$ cat config.mk
export PLATFORM = ihp-sg13g2
export DESIGN_NAME = rob
export DESIGN_NICKNAME = d
export VERILOG_FILES = /design/src/rtl/rob_pkg.sv /design/src/rtl/rob.sv
export SDC_FILE = /design/constraint.sdc
export NUM_CORES = 1
export LEC_CHECK = 0
export ABC_AREA = 1
export ABC_CLOCK_PERIOD_IN_PS = 2100
export BUFFER_PORTS_ARGS = -buffer_cell sg13g2_buf_1
export CELL_PAD_IN_SITES_DETAIL_PLACEMENT = 0
export CELL_PAD_IN_SITES_GLOBAL_PLACEMENT = 2
export CORE_MARGIN = 22
export CORE_UTILIZATION = 31
export DETAILED_ROUTE_END_ITERATION = 7
export MAX_ROUTING_LAYER = Metal4
export PLACE_DENSITY = 0.66
export SYNTH_ARGS = -nofsm -noshare
export SYNTH_HDL_FRONTEND = slang
export SYNTH_SLANG_ARGS = --single-unit
$ cat constraint.sdc
create_clock -name clk -period 2.1 [get_ports clk]
set_input_delay 0.105 -clock clk [delete_from_list [all_inputs] [get_ports clk]]
set_output_delay 0.105 -clock clk [all_outputs]
set_load 0.01 [all_outputs]
$ cat src/rtl/rob_pkg.sv
// Shared types for the reorder buffer and the rename stage that feeds it.
//   ROBSIZE       number of ROB slots (power of two, >= 2)
//   ROB_IDX_BITS  slot index width
//   rob_id_t      program-order instruction id carried through the ROB
//   rob_entry_t   payload allocated by rename and handed back on retire;
//                 done/fault are filled in by the ROB on the retire port
package rob_pkg;

    localparam int ROBSIZE      = 16;
    localparam int ROB_IDX_BITS = $clog2(ROBSIZE);

    typedef logic [7:0] rob_id_t;

    typedef struct packed {
        rob_id_t     id;
        logic [31:0] pc;
        logic [4:0]  rd;
        logic [5:0]  prd;
        logic        needprf2arf;
        logic        done;
        logic        fault;
    } rob_entry_t;

endpackage

$ cat src/rtl/rob.sv
// In-order reorder buffer. Rename allocates at the tail, execute marks slots
// complete by index, and the head retires in program order, one entry per
// cycle, on a registered one-cycle pulse. A faulting retire flushes the ROB.
// Ports:
//   clk, rst              clock; synchronous active-high reset
//   alloc_i / _valid      entry from rename and dispatch request
//   alloc_i_ready         ROB not full (registered state only)
//   alloc_idx_o           slot that alloc_i lands in (tail index)
//   wb_i_valid, wb_idx_i  completion of slot wb_idx_i
//   wb_fault_i            that completion raised an exception
//   retire_entry_o/_valid retiring entry with done/fault set; one-cycle pulse
//   flush_o               pulses together with a faulting retire
//   count_o               occupied entries
module rob #(
    parameter  int ROBSIZE  = rob_pkg::ROBSIZE,
    localparam int IDX_BITS = $clog2(ROBSIZE)
) (
    input  logic                clk,
    input  logic                rst,
    input  rob_pkg::rob_entry_t alloc_i,
    input  logic                alloc_i_valid,
    output logic                alloc_i_ready,
    output logic [IDX_BITS-1:0] alloc_idx_o,
    input  logic                wb_i_valid,
    input  logic [IDX_BITS-1:0] wb_idx_i,
    input  logic                wb_fault_i,
    output rob_pkg::rob_entry_t retire_entry_o,
    output logic                retire_entry_o_valid,
    output logic                flush_o,
    output logic [IDX_BITS:0]   count_o
);
    import rob_pkg::*;

    localparam logic [IDX_BITS:0] PTR_ONE = 1;

    // Pointers carry one extra wrap bit so that full and empty differ.
    logic [IDX_BITS:0]   head_q, head_d;
    logic [IDX_BITS:0]   tail_q, tail_d;
    logic [ROBSIZE-1:0]  busy_q, busy_d;
    logic [ROBSIZE-1:0]  done_q, done_d;
    logic [ROBSIZE-1:0]  fault_q, fault_d;
    rob_entry_t          retire_q, retire_d;
    logic                retire_valid_q, retire_valid_d;
    logic                flush_q, flush_d;

    rob_entry_t          slot_q [ROBSIZE];

    logic [IDX_BITS-1:0] head_idx;
    logic [IDX_BITS-1:0] tail_idx;
    logic                full;
    logic                alloc_fire;
    logic                retire_fire;
    logic                retire_fault;
    logic                slot_we;

    assign head_idx = head_q[IDX_BITS-1:0];
    assign tail_idx = tail_q[IDX_BITS-1:0];

    // Empty is head == tail; full is same index with opposite wrap bits.
    assign full = (head_idx == tail_idx) && (head_q[IDX_BITS] != tail_q[IDX_BITS]);

    assign alloc_i_ready = !full;
    assign alloc_fire    = alloc_i_valid && alloc_i_ready;
    assign retire_fire   = busy_q[head_idx] && done_q[head_idx];
    assign retire_fault  = retire_fire && fault_q[head_idx];
    // A flush wipes the allocation made in the same cycle, so skip its write.
    assign slot_we       = alloc_fire && !retire_fault;

    always_comb begin
        // NOTE: every variable gets a default before any branch so the block
        // cannot infer a latch on paths that leave it unassigned.
        head_d         = head_q;
        tail_d         = tail_q;
        busy_d         = busy_q;
        done_d         = done_q;
        fault_d        = fault_q;
        retire_d       = retire_q;
        retire_valid_d = 1'b0;
        flush_d        = 1'b0;

        if (alloc_fire) begin
            busy_d[tail_idx]  = 1'b1;
            done_d[tail_idx]  = 1'b0;
            fault_d[tail_idx] = 1'b0;
            tail_d            = tail_q + PTR_ONE;
        end

        // The tail slot is not busy until after this edge, so a same-cycle
        // writeback to it falls under the idle-slot rule and is dropped.
        if (wb_i_valid && busy_q[wb_idx_i]) begin
            done_d[wb_idx_i]  = 1'b1;
            fault_d[wb_idx_i] = wb_fault_i;
        end

        if (retire_fire) begin
            retire_d         = slot_q[head_idx];
            retire_d.done    = 1'b1;
            retire_d.fault   = fault_q[head_idx];
            retire_valid_d   = 1'b1;
            busy_d[head_idx] = 1'b0;
            head_d           = head_q + PTR_ONE;
        end

        // Faulting retire empties the ROB. The tail override beats the
        // same-cycle allocation and the cleared vectors beat any writeback.
        if (retire_fault) begin
            busy_d  = '0;
            done_d  = '0;
            fault_d = '0;
            tail_d  = head_q + PTR_ONE;
            flush_d = 1'b1;
        end
    end

    always_ff @(posedge clk) begin
        // NOTE: sequential state uses non-blocking assignments so every flop
        // samples the pre-edge value regardless of statement order.
        if (rst) begin
            head_q         <= '0;
            tail_q         <= '0;
            busy_q         <= '0;
            done_q         <= '0;
            fault_q        <= '0;
            retire_q       <= '0;
            retire_valid_q <= 1'b0;
            flush_q        <= 1'b0;
        end else begin
            head_q         <= head_d;
            tail_q         <= tail_d;
            busy_q         <= busy_d;
            done_q         <= done_d;
            fault_q        <= fault_d;
            retire_q       <= retire_d;
            retire_valid_q <= retire_valid_d;
            flush_q        <= flush_d;
        end
    end

    // NOTE: the payload array has no reset; a slot is only read once its busy
    // bit is set, and busy is reset, so stale payload is never observed.
    always_ff @(posedge clk) begin
        if (slot_we) begin
            slot_q[tail_idx] <= alloc_i;
        end
    end

    assign alloc_idx_o          = tail_idx;
    assign retire_entry_o       = retire_q;
    assign retire_entry_o_valid = retire_valid_q;
    assign flush_o              = flush_q;
    assign count_o              = tail_q - head_q;

    // A writeback to an idle slot indicates an upstream bookkeeping bug; the
    // hardware drops it, the simulation flags it.
    wb_to_idle_slot : assert property (@(posedge clk) disable iff (rst)
        wb_i_valid |-> busy_q[wb_idx_i])
        else $warning("rob: writeback to idle slot %0d ignored", wb_idx_i);

endmodule

$ cat ihp-sg13g2_excerpts/config.mk
# Some lines of ihp-sg13g2/config.mk
# A value set with ?= is a default, which the design's own settings replace.
export DONT_USE_CELLS += \
sg13g2_lgcp_1 \
sg13g2_sighold \
sg13g2_slgcp_1 \
sg13g2_dfrbp_2
export CORE_MARGIN ?= 17.5
export PLACE_DENSITY ?= 0.65
export MIN_ROUTING_LAYER    ?= Metal2
export MAX_ROUTING_LAYER    ?= Metal5
$ cat ihp-sg13g2_excerpts/tech.lef
# Some lines of ihp-sg13g2/lef/sg13g2_tech.lef
LAYER Metal1
  TYPE ROUTING ;
  DIRECTION HORIZONTAL ;
  PITCH 0.42 ;
  WIDTH 0.16 ;
END Metal1
LAYER Metal2
  TYPE ROUTING ;
  DIRECTION VERTICAL ;
  PITCH 0.48 ;
  WIDTH 0.20 ;
END Metal2
LAYER Metal3
  TYPE ROUTING ;
  DIRECTION HORIZONTAL ;
  PITCH 0.42 ;
  WIDTH 0.20 ;
END Metal3
LAYER Metal4
  TYPE ROUTING ;
  DIRECTION VERTICAL ;
  PITCH 0.48 ;
  WIDTH 0.20 ;
END Metal4
LAYER Metal5
  TYPE ROUTING ;
  DIRECTION HORIZONTAL ;
  PITCH 0.42 ;
  WIDTH 0.20 ;
END Metal5
# Some lines of ihp-sg13g2/lef/sg13g2_stdcell.lef
SITE CoreSite
  CLASS CORE ;
  SIZE 0.48 BY 3.78 ;
END CoreSite
$ cat ihp-sg13g2_excerpts/setRC.tcl
# Some lines of ihp-sg13g2/setRC.tcl
# kohm/um and pF/um, for estimates until the routed wires are extracted.
set_layer_rc -layer Metal2 -resistance 2.53519E-03 -capacitance 1.69121E-04
set_layer_rc -layer Metal3 -resistance 1.54329E-03 -capacitance 1.82832E-04
set_layer_rc -layer Metal4 -resistance 6.31424E-04 -capacitance 1.66454E-04
set_layer_rc -layer Metal5 -resistance 6.84051E-04 -capacitance 8.57431E-05
set_wire_rc -signal -resistance 2.07259E-03 -capacitance 1.73072E-04
set_wire_rc -clock -resistance 2.48603E-03 -capacitance 1.44812E-04
$ cat ihp-sg13g2_excerpts/cells.lib
/* An excerpt, not the whole library; the values are those that the flow read. It holds, for a
   selection of cell families, the type with the most total area after synthesis of run 1. Some
   cells of the worst setup path after layout of run 1 are included. Delay tables are given for some
   arcs of that path. Everything else is left out. */
/* ihp-sg13g2/lib/sg13g2_stdcell_typ_1p20V_25C.lib */
library (sg13g2_stdcell_typ_1p20V_25C) {
  delay_model : table_lookup;
  capacitive_load_unit (1,pf);
  leakage_power_unit : "1pW";
  time_unit : "1ns";
  voltage_unit : "1V";
  nom_temperature : 25;
  nom_voltage : 1.2;
  operating_conditions (sg13g2_stdcell_typ_1p20V_25C) {
    process : 1;
    temperature : 25;
    voltage : 1.2;
  }
  lu_table_template (TIMING_DELAY_7x7ds1) {
    variable_1 : input_net_transition;
    variable_2 : total_output_net_capacitance;
  }
  cell (sg13g2_a22oi_1) {
    area : 10.8486;
    cell_leakage_power : 138.865;
    pin (Y) {
      direction : "output";
      function : "!((A1*A2)+(B1*B2))";
      max_capacitance : 0.3;
    }
    pin (A1) {
      direction : "input";
      capacitance : 0.00310361;
    }
    pin (A2) {
      direction : "input";
      capacitance : 0.00309569;
    }
    pin (B1) {
      direction : "input";
      capacitance : 0.00303787;
    }
    pin (B2) {
      direction : "input";
      capacitance : 0.00301539;
    }
  }
  cell (sg13g2_buf_8) {
    area : 23.5872;
    cell_leakage_power : 692.69;
    pin (X) {
      direction : "output";
      function : "A";
      max_capacitance : 2.4;
      timing () {
        related_pin : "A";
        timing_sense : positive_unate;
        timing_type : combinational;
        cell_fall (TIMING_DELAY_7x7ds1) {
          index_1 ("0.0186, 0.0966, 0.174, 0.3294, 0.6408, 1.263, 2.5074");
          index_2 ("0.001, 0.1872, 0.312, 0.5184, 0.864, 1.44, 2.4");
          values ( \
            "0.0630408, 0.128584, 0.164302, 0.222447, 0.319423, 0.480942, 0.749679", \
            "0.100198, 0.166951, 0.202729, 0.260967, 0.357986, 0.519298, 0.787991", \
            "0.124937, 0.193854, 0.229647, 0.287936, 0.384826, 0.546217, 0.814808", \
            "0.160674, 0.234479, 0.270332, 0.328381, 0.425315, 0.58644, 0.855168", \
            "0.209615, 0.292884, 0.329405, 0.386781, 0.483137, 0.643491, 0.912004", \
            "0.270826, 0.368124, 0.405768, 0.465241, 0.5607, 0.720198, 0.98756", \
            "0.347584, 0.465706, 0.509064, 0.569767, 0.666411, 0.82741, 1.09411" \
          );
        }
      }
    }
    pin (A) {
      direction : "input";
      capacitance : 0.00856578;
    }
  }
  cell (sg13g2_dfrbpq_1) {
    area : 48.9888;
    cell_leakage_power : 510.516;
    pin (Q) {
      direction : "output";
      function : "IQ";
      max_capacitance : 0.3;
    }
    pin (CLK) {
      direction : "input";
      capacitance : 0.00276968;
    }
    pin (D) {
      direction : "input";
      capacitance : 0.00141962;
    }
    pin (RESET_B) {
      direction : "input";
      capacitance : 0.00508666;
    }
    ff (IQ,IQN) {
      clear : "RESET_B'";
      clocked_on : "CLK";
      next_state : "D";
    }
  }
  cell (sg13g2_nand2_1) {
    area : 7.2576;
    cell_leakage_power : 81.2456;
    pin (Y) {
      direction : "output";
      function : "!(A*B)";
      max_capacitance : 0.3;
      timing () {
        related_pin : "B";
        timing_sense : negative_unate;
        timing_type : combinational;
        cell_fall (TIMING_DELAY_7x7ds1) {
          index_1 ("0.0186, 0.0966, 0.174, 0.3294, 0.6408, 1.263, 2.5074");
          index_2 ("0.001, 0.0234, 0.039, 0.0648, 0.108, 0.18, 0.3");
          values ( \
            "0.0350609, 0.128175, 0.191859, 0.297118, 0.473446, 0.766725, 1.25585", \
            "0.0596944, 0.16506, 0.229528, 0.335047, 0.5114, 0.805367, 1.2942", \
            "0.0739712, 0.196359, 0.264002, 0.370969, 0.547623, 0.84148, 1.33094", \
            "0.0923331, 0.247586, 0.323694, 0.43819, 0.618674, 0.913244, 1.40263", \
            "0.116725, 0.327295, 0.421046, 0.55329, 0.750662, 1.05624, 1.54838", \
            "0.151386, 0.445147, 0.56843, 0.735453, 0.970356, 1.31214, 1.83084", \
            "0.202186, 0.606791, 0.781096, 1.00635, 1.30755, 1.72415, 2.31785" \
          );
        }
      }
    }
    pin (A) {
      direction : "input";
      capacitance : 0.00288593;
    }
    pin (B) {
      direction : "input";
      capacitance : 0.00297812;
    }
  }
  cell (sg13g2_o21ai_1) {
    area : 9.072;
    cell_leakage_power : 126.64;
    pin (Y) {
      direction : "output";
      function : "!((A1+A2)*B1)";
      max_capacitance : 0.3;
      timing () {
        related_pin : "A2";
        timing_sense : negative_unate;
        timing_type : combinational;
        cell_rise (TIMING_DELAY_7x7ds1) {
          index_1 ("0.0186, 0.0966, 0.174, 0.3294, 0.6408, 1.263, 2.5074");
          index_2 ("0.001, 0.0234, 0.039, 0.0648, 0.108, 0.18, 0.3");
          values ( \
            "0.0584838, 0.216364, 0.323736, 0.501108, 0.797254, 1.29094, 2.11355", \
            "0.0878974, 0.251992, 0.359716, 0.537206, 0.834034, 1.32767, 2.1505", \
            "0.108542, 0.286795, 0.394957, 0.572486, 0.869307, 1.3633, 2.186", \
            "0.138326, 0.351492, 0.466028, 0.646014, 0.942668, 1.43697, 2.25916", \
            "0.182284, 0.454787, 0.590403, 0.787454, 1.09313, 1.58775, 2.4096", \
            "0.246029, 0.602823, 0.773941, 1.01491, 1.36082, 1.8818, 2.7062", \
            "0.341258, 0.812032, 1.03885, 1.34698, 1.78162, 2.39048, 3.28783" \
          );
        }
      }
    }
    pin (A1) {
      direction : "input";
      capacitance : 0.00337155;
    }
    pin (A2) {
      direction : "input";
      capacitance : 0.0033406;
    }
    pin (B1) {
      direction : "input";
      capacitance : 0.00320963;
    }
  }
}
* Word-level counts from Yosys, hierarchy flattened
Memory sizes are Yosys's and may differ from the RTL's. A register that Yosys moved wholly into a read port is not among the register bits.
Index checks and enable logic that the tools add are counted.
** Storage, ports and cells
- Word-level logic and storage cells :: 68
- Bits in read-only memories :: 0
- Register bits after elaboration :: 62
- Output and inout bits :: 66
- Memories :: 1
- Input port bits :: 63
- Memory bits (writable) :: 864
- Latch bits :: 0
** Cells by class
- Shift operators :: 0
- Mux-type cells :: 27
- Eq/ne operators :: 2
- Bitwise operators :: 7
- Magnitude comparators :: 6
- Add/subtract/negate cells :: 3
- Reductions and logical operators :: 13
- Divide/modulo/power cells :: 0
- $mul :: 0
** Memories
- slot_q :: depth 16, width 54, rd ports 1, clocked after memory_dff 1, wr ports 1, RTL line rob.sv:46 : rob_entry_t slot_q [ROBSIZE];
** Operators with widths (count)
- 16-bit 2-to-1 mux :: 6
- 16-bit AND :: 3
- 16-bit NOT :: 2
- 16-bit bitwise OR :: 2
- 1-bit binary-select mux with 4-bit select :: 4
- 16-bit bitwise mux :: 1
- 4-bit by 5-bit < comparator with 1-bit output, second input constant :: 3
- 1-bit demux with 4-bit select :: 3
- 4-bit by 1-bit greater-or-equal comparator with 1-bit output, second input constant :: 3
- 1-bit 2-to-1 mux :: 11
- 5-bit by 1-bit adder with 5-bit output, second input constant :: 2
- 5-bit 2-to-1 mux :: 2
- 1-bit logical AND :: 9
- 5-bit subtractor :: 1
- 4-bit == test :: 1
- 1-bit zero test :: 2
- 2-bit nonzero test :: 1
- 2-bit OR reduction :: 1
- 1-bit != test :: 1

* Longest topological paths before layout
Gate-level depths: netlist of run 1.
- Word-level depth :: 9
- Gate-level depth with buffers :: 19
- Depth with buffers taken out :: 14

* Worst setup path after synthesis of run 1
No wires, ideal clock.
- Path kind :: register to register
- From :: reg head_q[1]
- To :: mem slot_q[1][35] in the netlist's numbering
- Data required time :: 1.974 ns
- Path slack :: 0.624 ns
- Period minus slack after synthesis :: 1.476 ns
- Stages on the path, launching flop included :: 20
- Path buffers :: 8
- Arrival :: 1.350 ns
- Library setup time :: 0.126 ns
- Cells stage by stage :: dfrbpq_1 -> buf_8 -> buf_16 -> nor2_1 -> buf_4 -> nand2_1 -> nand2_1 -> nor2_1 -> nor2_1 -> nor2_1 -> nand2_2 -> nand3_1 -> buf_4 -> buf_8 -> nand2_2 -> buf_8 -> buf_16 -> buf_16 -> nand2_1 -> o21ai_1
** On the way
- Cells in the longest elaborated chain, start to end :: 8
- Elaborated cells between the ends (all ways) :: 16
- Those cells by class :: 1 x eq/ne; 8 x mux; 7 x reduce/logical
** RTL lines
- start, declared :: RTL line rob.sv:37 : logic [IDX_BITS:0] head_q, head_d;
- start signal, assigned :: RTL line rob.sv:119 : head_q <= '0;
- start signal, assigned :: RTL line rob.sv:128 : head_q <= head_d;
- 1-bit binary-select mux with 4-bit select :: RTL line rob.sv:64 : assign retire_fire = busy_q[head_idx] && done_q[head_idx];
- 1-bit 2-to-1 mux (implied by the code) :: RTL line rob.sv:64
- 1-bit logical AND :: RTL line rob.sv:64
- 1-bit logical AND :: RTL line rob.sv:65 : assign retire_fault = retire_fire && fault_q[head_idx];
- 1-bit zero test :: RTL line rob.sv:67 : assign slot_we = alloc_fire && !retire_fault;
- 1-bit logical AND * :: RTL line rob.sv:67
- 1-bit 2-to-1 mux * :: RTL line rob.sv:142 : if (slot_we) begin
- 1-bit 2-to-1 mux (implied by the code) * :: RTL line rob.sv:143 : slot_q[tail_idx] <= alloc_i;
- end, declared :: RTL line rob.sv:46
Every way passes the cells marked *; elsewhere a longest branch is shown, timed or not. The select of a mux whose other input is x is not followed.

* Final worst setup path of run 1
- From :: reg head_q[1]
- To :: mem slot_q[4][32] in the netlist's numbering
The elaborated chain is that of the path after synthesis.

* The excerpt's cells in the synthesized netlist of run 1
** Cells by type
- dfrbpq_1 :: count 946, area 46343.4 um^2
- o21ai_1 :: count 895, area 8119.4 um^2
- nand2_1 :: count 983, area 7134.2 um^2
- a22oi_1 :: count 415, area 4502.2 um^2
- buf_8 :: count 98, area 2311.5 um^2
- types not in the excerpt (28) :: count 1034, area 10291.3 um^2
- all cells :: count 4371, area 78702.1 um^2

* Worst setup path after layout of run 1, arc by arc
With extracted wires. A load is pins plus wire; the timer also models wire resistance, so a delay can differ from the table's value at that load.
** Start of the path
- Path kind :: register to register
- Launch clock arrival :: 0.4190 ns
** Arc by arc
- dfrbpq_1 :: timing arc CLK to Q, transitions rise to fall, wire delay to the input 0.0000 ns, input slew 0.0249 ns, fanout 2, output load 0.0164 pF, arc delay 0.1949 ns
- buf_4 :: timing arc A to X, transitions fall to fall, wire delay to the input 0.0001 ns, input slew 0.0582 ns, fanout 8, output load 0.0368 pF, arc delay 0.1062 ns
- buf_2 :: timing arc A to X, transitions fall to fall, wire delay to the input 0.0007 ns, input slew 0.0424 ns, fanout 6, output load 0.0398 pF, arc delay 0.1242 ns
- buf_2 :: timing arc A to X, transitions fall to fall, wire delay to the input 0.0006 ns, input slew 0.0733 ns, fanout 5, output load 0.0205 pF, arc delay 0.1129 ns
- nand3_1 :: timing arc B to Y, transitions fall to rise, wire delay to the input 0.0002 ns, input slew 0.0442 ns, fanout 1, output load 0.0036 pF, arc delay 0.0467 ns
- nand2_1 :: timing arc B to Y, transitions rise to fall, wire delay to the input 0.0000 ns, input slew 0.0442 ns, fanout 1, output load 0.0039 pF, arc delay 0.0556 ns
- nor2_1 :: timing arc A to Y, transitions fall to rise, wire delay to the input 0.0000 ns, input slew 0.0402 ns, fanout 1, output load 0.0044 pF, arc delay 0.0688 ns
- nor2_1 :: timing arc B to Y, transitions rise to fall, wire delay to the input 0.0000 ns, input slew 0.0572 ns, fanout 1, output load 0.0044 pF, arc delay 0.0420 ns
- nor2_1 :: timing arc A to Y, transitions fall to rise, wire delay to the input 0.0000 ns, input slew 0.0513 ns, fanout 1, output load 0.0043 pF, arc delay 0.0715 ns
- nand2_1 :: timing arc B to Y, transitions rise to fall, wire delay to the input 0.0000 ns, input slew 0.0609 ns, fanout 2, output load 0.0100 pF, arc delay 0.0885 ns
- nand3_1 :: timing arc B to Y, transitions fall to rise, wire delay to the input 0.0002 ns, input slew 0.0739 ns, fanout 1, output load 0.0058 pF, arc delay 0.0651 ns
- buf_4 :: timing arc A to X, transitions rise to rise, wire delay to the input 0.0001 ns, input slew 0.0495 ns, fanout 4, output load 0.0268 pF, arc delay 0.1083 ns
- buf_2 :: timing arc A to X, transitions rise to rise, wire delay to the input 0.0005 ns, input slew 0.0431 ns, fanout 5, output load 0.0302 pF, arc delay 0.1124 ns
- nand2_2 :: timing arc A to Y, transitions rise to fall, wire delay to the input 0.0005 ns, input slew 0.0712 ns, fanout 1, output load 0.0176 pF, arc delay 0.0832 ns
- buf_16 :: timing arc A to X, transitions fall to fall, wire delay to the input 0.0002 ns, input slew 0.0694 ns, fanout 8, output load 0.1254 pF, arc delay 0.1075 ns
- buf_8 :: timing arc A to X, transitions fall to fall, wire delay to the input 0.0028 ns, input slew 0.0402 ns, fanout 8, output load 0.0737 pF, arc delay 0.0967 ns
- buf_8 :: timing arc A to X, transitions fall to fall, wire delay to the input 0.0022 ns, input slew 0.0433 ns, fanout 2, output load 0.0190 pF, arc delay 0.0811 ns
- buf_2 :: timing arc A to X, transitions fall to fall, wire delay to the input 0.0000 ns, input slew 0.0233 ns, fanout 8, output load 0.0410 pF, arc delay 0.1163 ns
- buf_1 :: timing arc A to X, transitions fall to fall, wire delay to the input 0.0012 ns, input slew 0.0750 ns, fanout 1, output load 0.0035 pF, arc delay 0.0828 ns
- o21ai_1 :: timing arc A2 to Y, transitions fall to rise, wire delay to the input 0.0000 ns, input slew 0.0230 ns, fanout 1, output load 0.0026 pF, arc delay 0.0713 ns
** At the end point
- Arrival :: 2.2643 ns
- Data required time :: 2.3915 ns
- Path slack :: 0.1272 ns

==> flow_summary.ini, run 1 <==
[cells_and_area]
layout-drive-gt1-share_pct = 9.321
multi_input_area_um2 = 25360
fin_nets = 6127
diodes = 0
utilization_pct = 38.83
fill_cells = 15800
regArea_um2 = 46350
syn_to_final_growth_pct = 24.86

[sta]
maxSlewViolCount = 0
post-route-period-util_pct = 93.94
setup_tns_ns = 0
relSlewSlack_pct = 85.33
hold_violations = 0
finalSetupViolCount = 0
drv_fanout = 1
period_minus_slack_ns = 1.973
worst_pin_slew_ns = 0.3678
fin_hold_ws_ns = 0.1010
max_freq_mhz = 506.9
setup_ws_ns = 0.1272
finalClockSkew_ns = 0.02502

[synthesis]
ys.warnings.count = 1
synthDistinctLibCells = 33
synth.top_cells.by_area = dfrbpq_1, o21ai_1, nand2_1
syn_inst = 4371
syn-cell-area_um2 = 78720
ys_ff_latch = 946
yosys.area.top_type = dfrbpq_1
ys_seq_area_share_pct = 58.88
avgSynthCellArea_um2 = 18.01
netlist.area_leader.share_pct = 58.88

[clocking]
clock-root-buffer = buf_16
cts_tree = done
cts_buffers = 168
clk_pin_slew_ns = 0.02
cts_buffer_depth = 4
cts.sinks = 946
clkLatencyLatePin_ns = 0.43
h-tree-depth = 5

[pwr]
total_power_mw = 50.00
leakagePower_nw = 10230
p_sw_mw = 8.485
pwr-share-clk_pct = 36.6
powerDensity_nw_per_um2 = 508.8
switching_share_pct = 16.97
p_comb_share_pct = 5.9
ir_worst_vdd_v = 0.01424
p_int_mw = 41.51
p_seq_share_pct = 57.5

[placement]
place_congestion = 0.5984
dp_hpwl_mm = 142.5
dp_slack_ns = -0.3674
port-buffer-count = 126

[setup_path]
arrival_ns = 2.26
setup.worst_path.class = reg -> reg
r2r_cells = 19
crit_required_ns = 2.39
end_kind = flop
path_max_fanout = 8
start_kind = flop

[drt]
wl_per_cell_um = 31.03
antenna_left = 0
drc = 0
drtPass1Iterations = 4
wl_mm = 188.4
vias = 34730
via_per_inst = 5.720
drt_iter0_markers = 1320

[global_routing]
grt_pass1_vias = 36600
overflow = 0
grt_pass1_wl_mm = 275.7
antenna_found_initial = 2
grt_max_degree = 17
grtUsageTotal_pct = 10.92

[run]
maxCapViolCount = 0

[die]
die_height_um = 547.9
die-area_um2 = 300200
pin_count = 129
tap_cells = 0
initial_core_util_pct = 31.10
core-area_um2 = 253100
rows = 133
die_x_um = 547.9

[outcome]
status = finished with violations
violations = max-fanout violations

[min_path]
hold_path_class = in -> reg
holdPathStages = 3
## final timing paths
path | startpoint | endpoint | slack (ns)
setup / recovery | head_q[1]$_SDFFE_PP0P_ | slot_q[4][32]$_DFFE_PP_ | 0.13
hold / removal | alloc_i[4] | slot_q[2][4]$_DFFE_PP_ | 0.10
setup reg to reg | head_q[1]$_SDFFE_PP0P_ | slot_q[4][32]$_DFFE_PP_ | 0.13
hold reg to reg | slot_q[0][12]$_DFFE_PP_ | slot_q[0][12]$_DFFE_PP_ | 0.28
## registers in the layout (all words and copies together) (netlist names)
register              flops
slot_q                  832
retire_entry_o           54
busy_q                   16
done_q                   16
fault_q                  16
head_q                    5
tail_q                    5
flush_o                   1
retire_entry_o_valid      1
## layout by cell type (no fill, tap or decap)
| cell type | n |
|---|---|
| nand2_2 | 22 |
| and2_1 | 1 |
| buf_8 | 109 |
| nor4_1 | 46 |
| buf_2 | 135 |
| tiehi | 946 |
| buf_1 | 615 |
| nor2_2 | 8 |
| xnor2_1 | 10 |
| nand2_1 | 981 |
| xor2_1 | 2 |
| nand2b_1 | 2 |
| nor4_2 | 6 |
| or2_1 | 1 |
| inv_4 | 2 |
| nor3_2 | 1 |
| nor2b_1 | 18 |
| inv_1 | 92 |
| a22oi_1 | 415 |
| dfrbpq_2 | 1 |
| nand2b_2 | 1 |
| a21oi_1 | 284 |
| a21o_1 | 1 |
| nand3_1 | 38 |
| dfrbpq_1 | 945 |
| nand4_1 | 16 |
| o21ai_1 | 895 |
| inv_2 | 12 |
| dlygate4sd3_1 | 58 |
| nor3_1 | 27 |
| buf_4 | 71 |
| a221oi_1 | 6 |
| nor2b_2 | 1 |
| buf_16 | 195 |
| a21oi_2 | 1 |
| nor2_1 | 107 |
| inv_8 | 1 |
## cell usage after synthesis
master,count
inv_8,1
nor2b_2,1
nor4_1,52
dfrbpq_1,946
tiehi,1
buf_16,32
nor3_2,1
or2_1,1
xor2_1,2
nand2_1,983
a21oi_2,1
buf_1,177
o21ai_1,895
inv_2,9
nand3_1,38
buf_2,58
nand2_2,20
and2_1,1
inv_1,95
inv_4,2
buf_4,62
a21oi_1,284
a22oi_1,415
nand2b_1,3
a221oi_1,6
nand4_1,16
a21o_1,1
nor2b_1,18
buf_8,98
xnor2_1,10
nor2_2,4
nor3_1,27
nor2_1,111
## critical path, stage by stage, from the launching register on
cell and delay [ns]:
dfrbpq_1 0.19, buf_4 0.11, buf_2 0.12, buf_2 0.11, nand3_1 0.05, nand2_1 0.06
nor2_1 0.07, nor2_1 0.04, nor2_1 0.07, nand2_1 0.09, nand3_1 0.07, buf_4 0.11
buf_2 0.11, nand2_2 0.08, buf_16 0.11, buf_8 0.10, buf_8 0.08, buf_2 0.12
buf_1 0.08, o21ai_1 0.07
## what timing repair did
item	4_1_cts	5_1_grt
hold buffers	58	0
hold endpoints to repair	156	0
setup endpoints to repair	235	613
gates resized for setup	14	52
pin swaps	3	7
setup buffers	11	21
## stage by stage
stage | instance area [um^2] | cells
after CTS | 97810 | 6052
after floorplan | 85580 | 5316
after detailed placement | 88640 | 5805
final | 98280 | 6072
after global placement | 88610 | 5801
after global routing | 98280 | 6072
## power by group through the flow
stage	Combinational, mW	Sequential (mW)	Clock, mW
finish	2.94	28.8	18.3
detailed placement	2.84	29.0	0
floorplan	2.13	28.7	0
CTS	2.93	28.8	18.5
global route	3.38	28.9	19.2
global placement	2.78	28.9	0
## cell families after synthesis
family          Yosys count  synth area share, %
compound gates         1602                19.46
xor+xnor                 12               0.2213
buf+inv                 534                9.016
flops                   946                58.88
other cells               1             0.009222
simple gates           1276                12.41
## area by class of cell
type,count,share of cell area (%)
sequential,946,47.15
clock buffer,178,8.215
inverter,107,0.6387
multi-input combinational,2890,25.81
tie,946,6.986
timing repair buffer,1005,11.20
## metal layers
layer | GRT usage, % | up-vias | wire, um | part of all wire, %
Metal5 | - | - | 0 | 0
Metal4 | 0.02460 | 0 | 1810 | 0.96
Metal3 | 14.50 | 272 | 93220 | 49
Metal2 | 17.37 | 16040 | 93370 | 50
Metal1 | - | 18420 | - | -
No activity file was read; power rests on OpenSTA's default activity.
==> inputs of run 2 (changes only) <==
CORE_ASPECT_RATIO = 1.1   (was unset)
==> run 2 against run 1 <==
The flow still finishes with violations (max-fanout violations). Critical path depth decreased by 6. Flip-flop and latch count stayed put. Sequential share of layout area up 0.076 points. Cell area is 0.16% lower. Worst setup slack better by 0.0086 ns. Utilization is 0.083 points higher. Sequential power hardly changed. Critical endpoint is now retire_entry_o[6]$_SDFFE_PP0P_. Largest cell class unchanged. Global-route usage about the same. Register-to-register slack barely moved. Clock-buffer cell count did not move.
==> flow_summary.ini, run 2 (synthesis results as in run 1) <==
[outcome]
status = finished with violations
violations = max-fanout violations

[clocking]
clkLatencyLatePin_ns = 0.43
cts_buffers = 168
clk_pin_slew_ns = 0.02
h-tree-depth = 5
cts_tree = done
cts_buffer_depth = 4
cts.sinks = 946
clock-root-buffer = buf_16

[setup_path]
start_kind = flop
cp_slowest_stage_delay_ns = 0.20
crit_required_ns = 2.41
path_cells = buf_2 > nor2_2 > buf_8 > buf_4 > buf_2 > buf_2 > buf_2 > buf_1 > a22oi_1 > a21oi_1 > nor4_1 > buf_2 > a21oi_1
end_kind = flop
setup.worst_path.class = reg -> reg
arrival_ns = 2.28
path_max_fanout = 8
cpMostUsedCell = buf_2
critPathLaunch = head_q[0]$_SDFFE_PP0P_
timing.rr.start = head_q[0]$_SDFFE_PP0P_
crit_slowest_cell = buf_1

[sta]
period_minus_slack_ns = 1.964
finalSetupViolCount = 0
hold_violations = 0
setup_tns_ns = 0
max_freq_mhz = 509.1
post-route-period-util_pct = 93.54
drv_fanout = 2
finalClockSkew_ns = 0.03160
fin_hold_ws_ns = 0.04743
maxSlewViolCount = 0
relSlewSlack_pct = 85.92
worst_pin_slew_ns = 0.3529

[drt]
drt-metal2-wl_mm = 96.44
drc = 0
via_per_inst = 5.736
drtPass1Iterations = 4
wl_per_cell_um = 30.84
wl_metal3_mm = 88.09
antenna_left = 0
wl_metal4_mm = 2.187
drt_iter0_markers = 1290
vias = 34730
wl_mm = 186.7

[placement]
dp_hpwl_mm = 140.5
place_congestion = 0.5831
dp.cells = 5810
port-buffer-count = 126

[cells_and_area]
final_common_cell = nand2_1
largest_reg_flops = 832
fin_nets = 6102
final_cell_mix = nand2_1, tiehi, dfrbpq_1, o21ai_1, buf_1
stdcell_count = 6054
multi_input_area_um2 = 25340
regArea_um2 = 46350
top_register = slot_q
fill_cells = 15660
layout-drive-gt1-share_pct = 9.277
syn_to_final_growth_pct = 24.66

[global_routing]
antenna_found_initial = 2
grt_pass1_wl_mm = 273.3
grt_max_degree = 17
grtUsageTotal_pct = 10.92
grt_pass1_vias = 36400
overflow = 0

[min_path]
min-delay-start = alloc_i[23]
hold_path_class = in -> reg

[pwr]
ir_worst_vdd_v = 0.01260
total_power_mw = 50.02
powerDensity_nw_per_um2 = 509.7
leakagePower_nw = 10190

[die]
core-area_um2 = 252200
initial_core_util_pct = 31.21
rows = 139
die_height_um = 572.5
die_x_um = 524.5
pin_count = 129
tap_cells = 0
die-area_um2 = 300300

[run]
maxCapViolCount = 0
## run 2: cell type report
| type | count | area share [%] |
|---|---|---|
| diodes | 7 | 0.03883 |
| clock buffers | 178 | 8.228 |
| inverters | 107 | 0.6397 |
| multi-input cells | 2890 | 25.82 |
| flip-flops and latches | 946 | 47.23 |
| tie cells | 946 | 6.997 |
| repair buffers | 980 | 11.04 |
## run 2: worst max-delay path, delay by kind of cell, from the launching register on
family	cells	cell delay [ns]
AND/OR/NAND/NOR	2	0.18
AO/OA/AOI/OAI	3	0.34
buffers and inverters	8	1.16
flip-flops	1	0.18
## run 2: report_power, final
part	switching (mW)	internal (mW)
sequential	0.848	27.9
combinational	1.64	1.31
clock	5.98	12.3
total	8.47	41.5
## run 2: per-stage QoR
| stage | instance area, um^2 | setup WS, ns | util [%] |
|---|---|---|---|
| floorplan | 85580 | 0.6238 | - |
| global placement | 88950 | -0.1336 | 35.27 |
| CTS | 97990 | 0.01280 | 38.85 |
| global route | 98130 | -0.007671 | 38.91 |
| detailed placement | 88960 | -0.09480 | 35.27 |
| finish | 98130 | 0.1357 | 38.91 |
## run 2: repair_timing
item | in CTS | in global routing
hold buffers | 55 | 0
setup endpoints to repair | 39 | 642
pin swaps | 0 | 1
endpoints found under the hold margin | 196 | 0
setup buffers | 4 | 1
gates resized for setup | 3 | 26
## run 2: worst paths after layout
path / depth (start not counted) / slack (ns) / end
max: 13 / 0.14 / retire_entry_o[6]$_SDFFE_PP0P_
min: 3 / 0.05 / slot_q[3][23]$_DFFE_PP_
max reg2reg: 13 / 0.14 / retire_entry_o[6]$_SDFFE_PP0P_
min reg2reg: 2 / 0.28 / slot_q[11][48]$_DFFE_PP_
## run 2: layer usage
metal	global-route usage (%)	vias up	share of wire (%)
Metal2	18.17	16070	52
Metal1	-	18370	-
Metal4	0.06059	0	1.2
Metal5	-	-	0
Metal3	13.83	294	47
==> inputs of run 3 (changes only) <==
ABC_CLOCK_PERIOD_IN_PS = 2500   (was 2100)
clock period = 2.5 ns   (was 2.1 ns; I/O delays follow)
==> run 3 against run 2 <==
The run still ends with max-fanout violations unresolved. Clock-buffer cell count is the same. Die area is the same. Clock power shrank 16%. Via count shrank 1.2%. Critical path type unchanged. Hold slack gained 0.057 ns. Maximum frequency shrank 14%. Total power shrank 16%. Sequential share of layout area grew 0.75 points. Wire length shrank 0.57%. Register-to-register slack gained 0.09 ns. Largest power group unchanged. Global-route usage is essentially flat. Final cell count shrank 0.99%.
==> flow_summary.ini, run 3 (synthesis results as in run 1) <==
[setup_path]
arrival_ns = 2.56
cp_slowest_stage_delay_ns = 0.29
ff2ff_setup_slack_ns = 0.23
cpMostUsedCell = nor2_1
setup.worst_path.class = reg -> reg
end_kind = flop
crit_required_ns = 2.79
cp_top_family = buffers and inverters
path_max_fanout = 8
crit_slowest_cell = nand2_2
path_cells = buf_2 > nor2_2 > buf_8 > buf_1 > nand2_1 > nand2_1 > nor2_1 > nor2_1 > nor2_1 > nand2_2 > nand3_1 > buf_1 > buf_4 > nand2_2 > buf_8 > buf_2 > o21ai_1
start_kind = flop
worst-path-buf-inv = 7

[sta]
max_freq_mhz = 440.3
hold_violations = 0
maxSlewViolCount = 0
finalClockSkew_ns = 0.02030
worst_pin_slew_ns = 0.6677
period_minus_slack_ns = 2.271
relSlewSlack_pct = 73.37
post-route-period-util_pct = 90.85
rsz0062_at_grt = yes
fin_hold_ws_ns = 0.1046
drv_fanout = 1
finalSetupViolCount = 0

[pwr]
p_sw_mw = 7.143
p_comb_share_pct = 5.7
p_seq_share_pct = 57.5
p_int_mw = 34.82
total_power_mw = 41.97
pwr-share-clk_pct = 36.7
powerDensity_nw_per_um2 = 434.5
ir_worst_vdd_v = 0.03920
switching_share_pct = 17.02
leakagePower_nw = 10240

[run]
maxCapViolCount = 0

[global_routing]
antenna_found_initial = 1
overflow = 0
grtUsageTotal_pct = 10.91
grt_pass1_wl_mm = 272.5
grt_max_degree = 17
grt_pass1_vias = 36240

[drt]
drt-metal2-wl_mm = 96.32
wl_metal3_mm = 87.14
wl_per_cell_um = 30.97
wl_metal4_mm = 2.194
vias = 34310
wl_mm = 185.7
via_per_inst = 5.725
drt_iter0_markers = 1370
drc = 0
antenna_left = 0
drtPass1Iterations = 5

[min_path]
hold_path_class = in -> reg

[clocking]
clock-root-buffer = buf_16
cts_buffers = 168
clkLatencyLatePin_ns = 0.43
cts.sinks = 946
clk_pin_slew_ns = 0.03
h-tree-depth = 5
cts_tree = done
cts_buffer_depth = 4

[placement]
port-buffer-count = 126
dp_hpwl_mm = 139.2
place_congestion = 0.5844

[cells_and_area]
top_register = slot_q
syn_to_final_growth_pct = 22.71
fin_nets = 6048
layout-drive-gt1-share_pct = 7.742
final_common_cell = nand2_1
largest_reg_flops = 832
final_cell_mix = nand2_1, dfrbpq_1, tiehi, o21ai_1, buf_1

[die]
die-area_um2 = 300300
die_x_um = 524.5
core-area_um2 = 252200
die_height_um = 572.5
pin_count = 129
rows = 139
tap_cells = 0
initial_core_util_pct = 31.21

[outcome]
status = finished with violations
violations = max-fanout violations
-- run 3: area by class of cell --
type	instances	area [um^2]
Clock buffer	178	8074
Inverter	107	622.3
Sequential cell	946	46340
Tie cell	946	6866
Multi-Input combinational cell	2890	25300
Antenna cell	1	5.443
Timing Repair Buffer	926	9384
Fill cell	15840	155600
-- run 3: per-stage QoR --
step / setup slack (ns) / util, % / TNS [ns] / instances / instance area, um^2
finish: 0.2289 / 38.30 / 0 / 5994 / 96600
global route: -0.02045 / 38.30 / -0.09493 / 5994 / 96600
CTS: 0.05616 / 38.24 / 0 / 5986 / 96450
detailed placement: 0.02203 / 34.68 / 0 / 5752 / 87460
global placement: 0.01183 / 34.68 / 0 / 5752 / 87460
floorplan: 1.024 / - / 0 / 5316 / 85580
-- run 3: worst register-to-register path, stage delays in order (launching register included) --
cell      delay (ns)
dfrbpq_1        0.28
buf_2           0.19
nor2_2          0.07
buf_8           0.09
buf_1           0.10
nand2_1         0.04
nand2_1         0.05
nor2_1          0.09
nor2_1          0.05
nor2_1          0.09
nand2_2         0.10
nand3_1         0.09
buf_1           0.09
buf_4           0.11
nand2_2         0.29
buf_8           0.19
buf_2           0.12
o21ai_1         0.09
-- run 3: final timing paths --
check | start | end | cells past startpoint
worst max-delay path | head_q[1]$_SDFFE_PP0P_ | slot_q[7][46]$_DFFE_PP_ | 17
worst min-delay path | rst | retire_entry_o[27]$_SDFFE_PP0P_ | 4
worst max register to register | head_q[1]$_SDFFE_PP0P_ | slot_q[7][46]$_DFFE_PP_ | 17
worst min register to register | slot_q[11][46]$_DFFE_PP_ | slot_q[11][46]$_DFFE_PP_ | 2
-- run 3: metal layers --
metal,GRT usage (%),vias to the layer above,part of all wire (%)
Metal3,13.68,287,47
Metal4,0.01652,0,1.2
Metal2,18.37,15800,52
Metal5,-,-,0
Metal1,-,18220,-
-- run 3: power by group through the flow --
stage               Sequential, mW  Combinational [mW]  Clock (mW)
floorplan                     24.1                1.79           0
global placement              24.3                2.29           0
detailed placement            24.3                2.34           0
CTS                           24.2                2.41        15.6
global route                  24.3                2.78        16.2
finish                        24.1                2.41        15.4
-- run 3: timing repair --
| action | in CTS | in global routing |
|---|---|---|
| pin swaps | 0 | 1 |
| hold endpoints to repair | 147 | 5 |
| setup buffers | 0 | 6 |
| gates resized for setup | 1 | 5 |
| hold buffers | 56 | 1 |
| setup endpoints to repair | 2 | 382 |
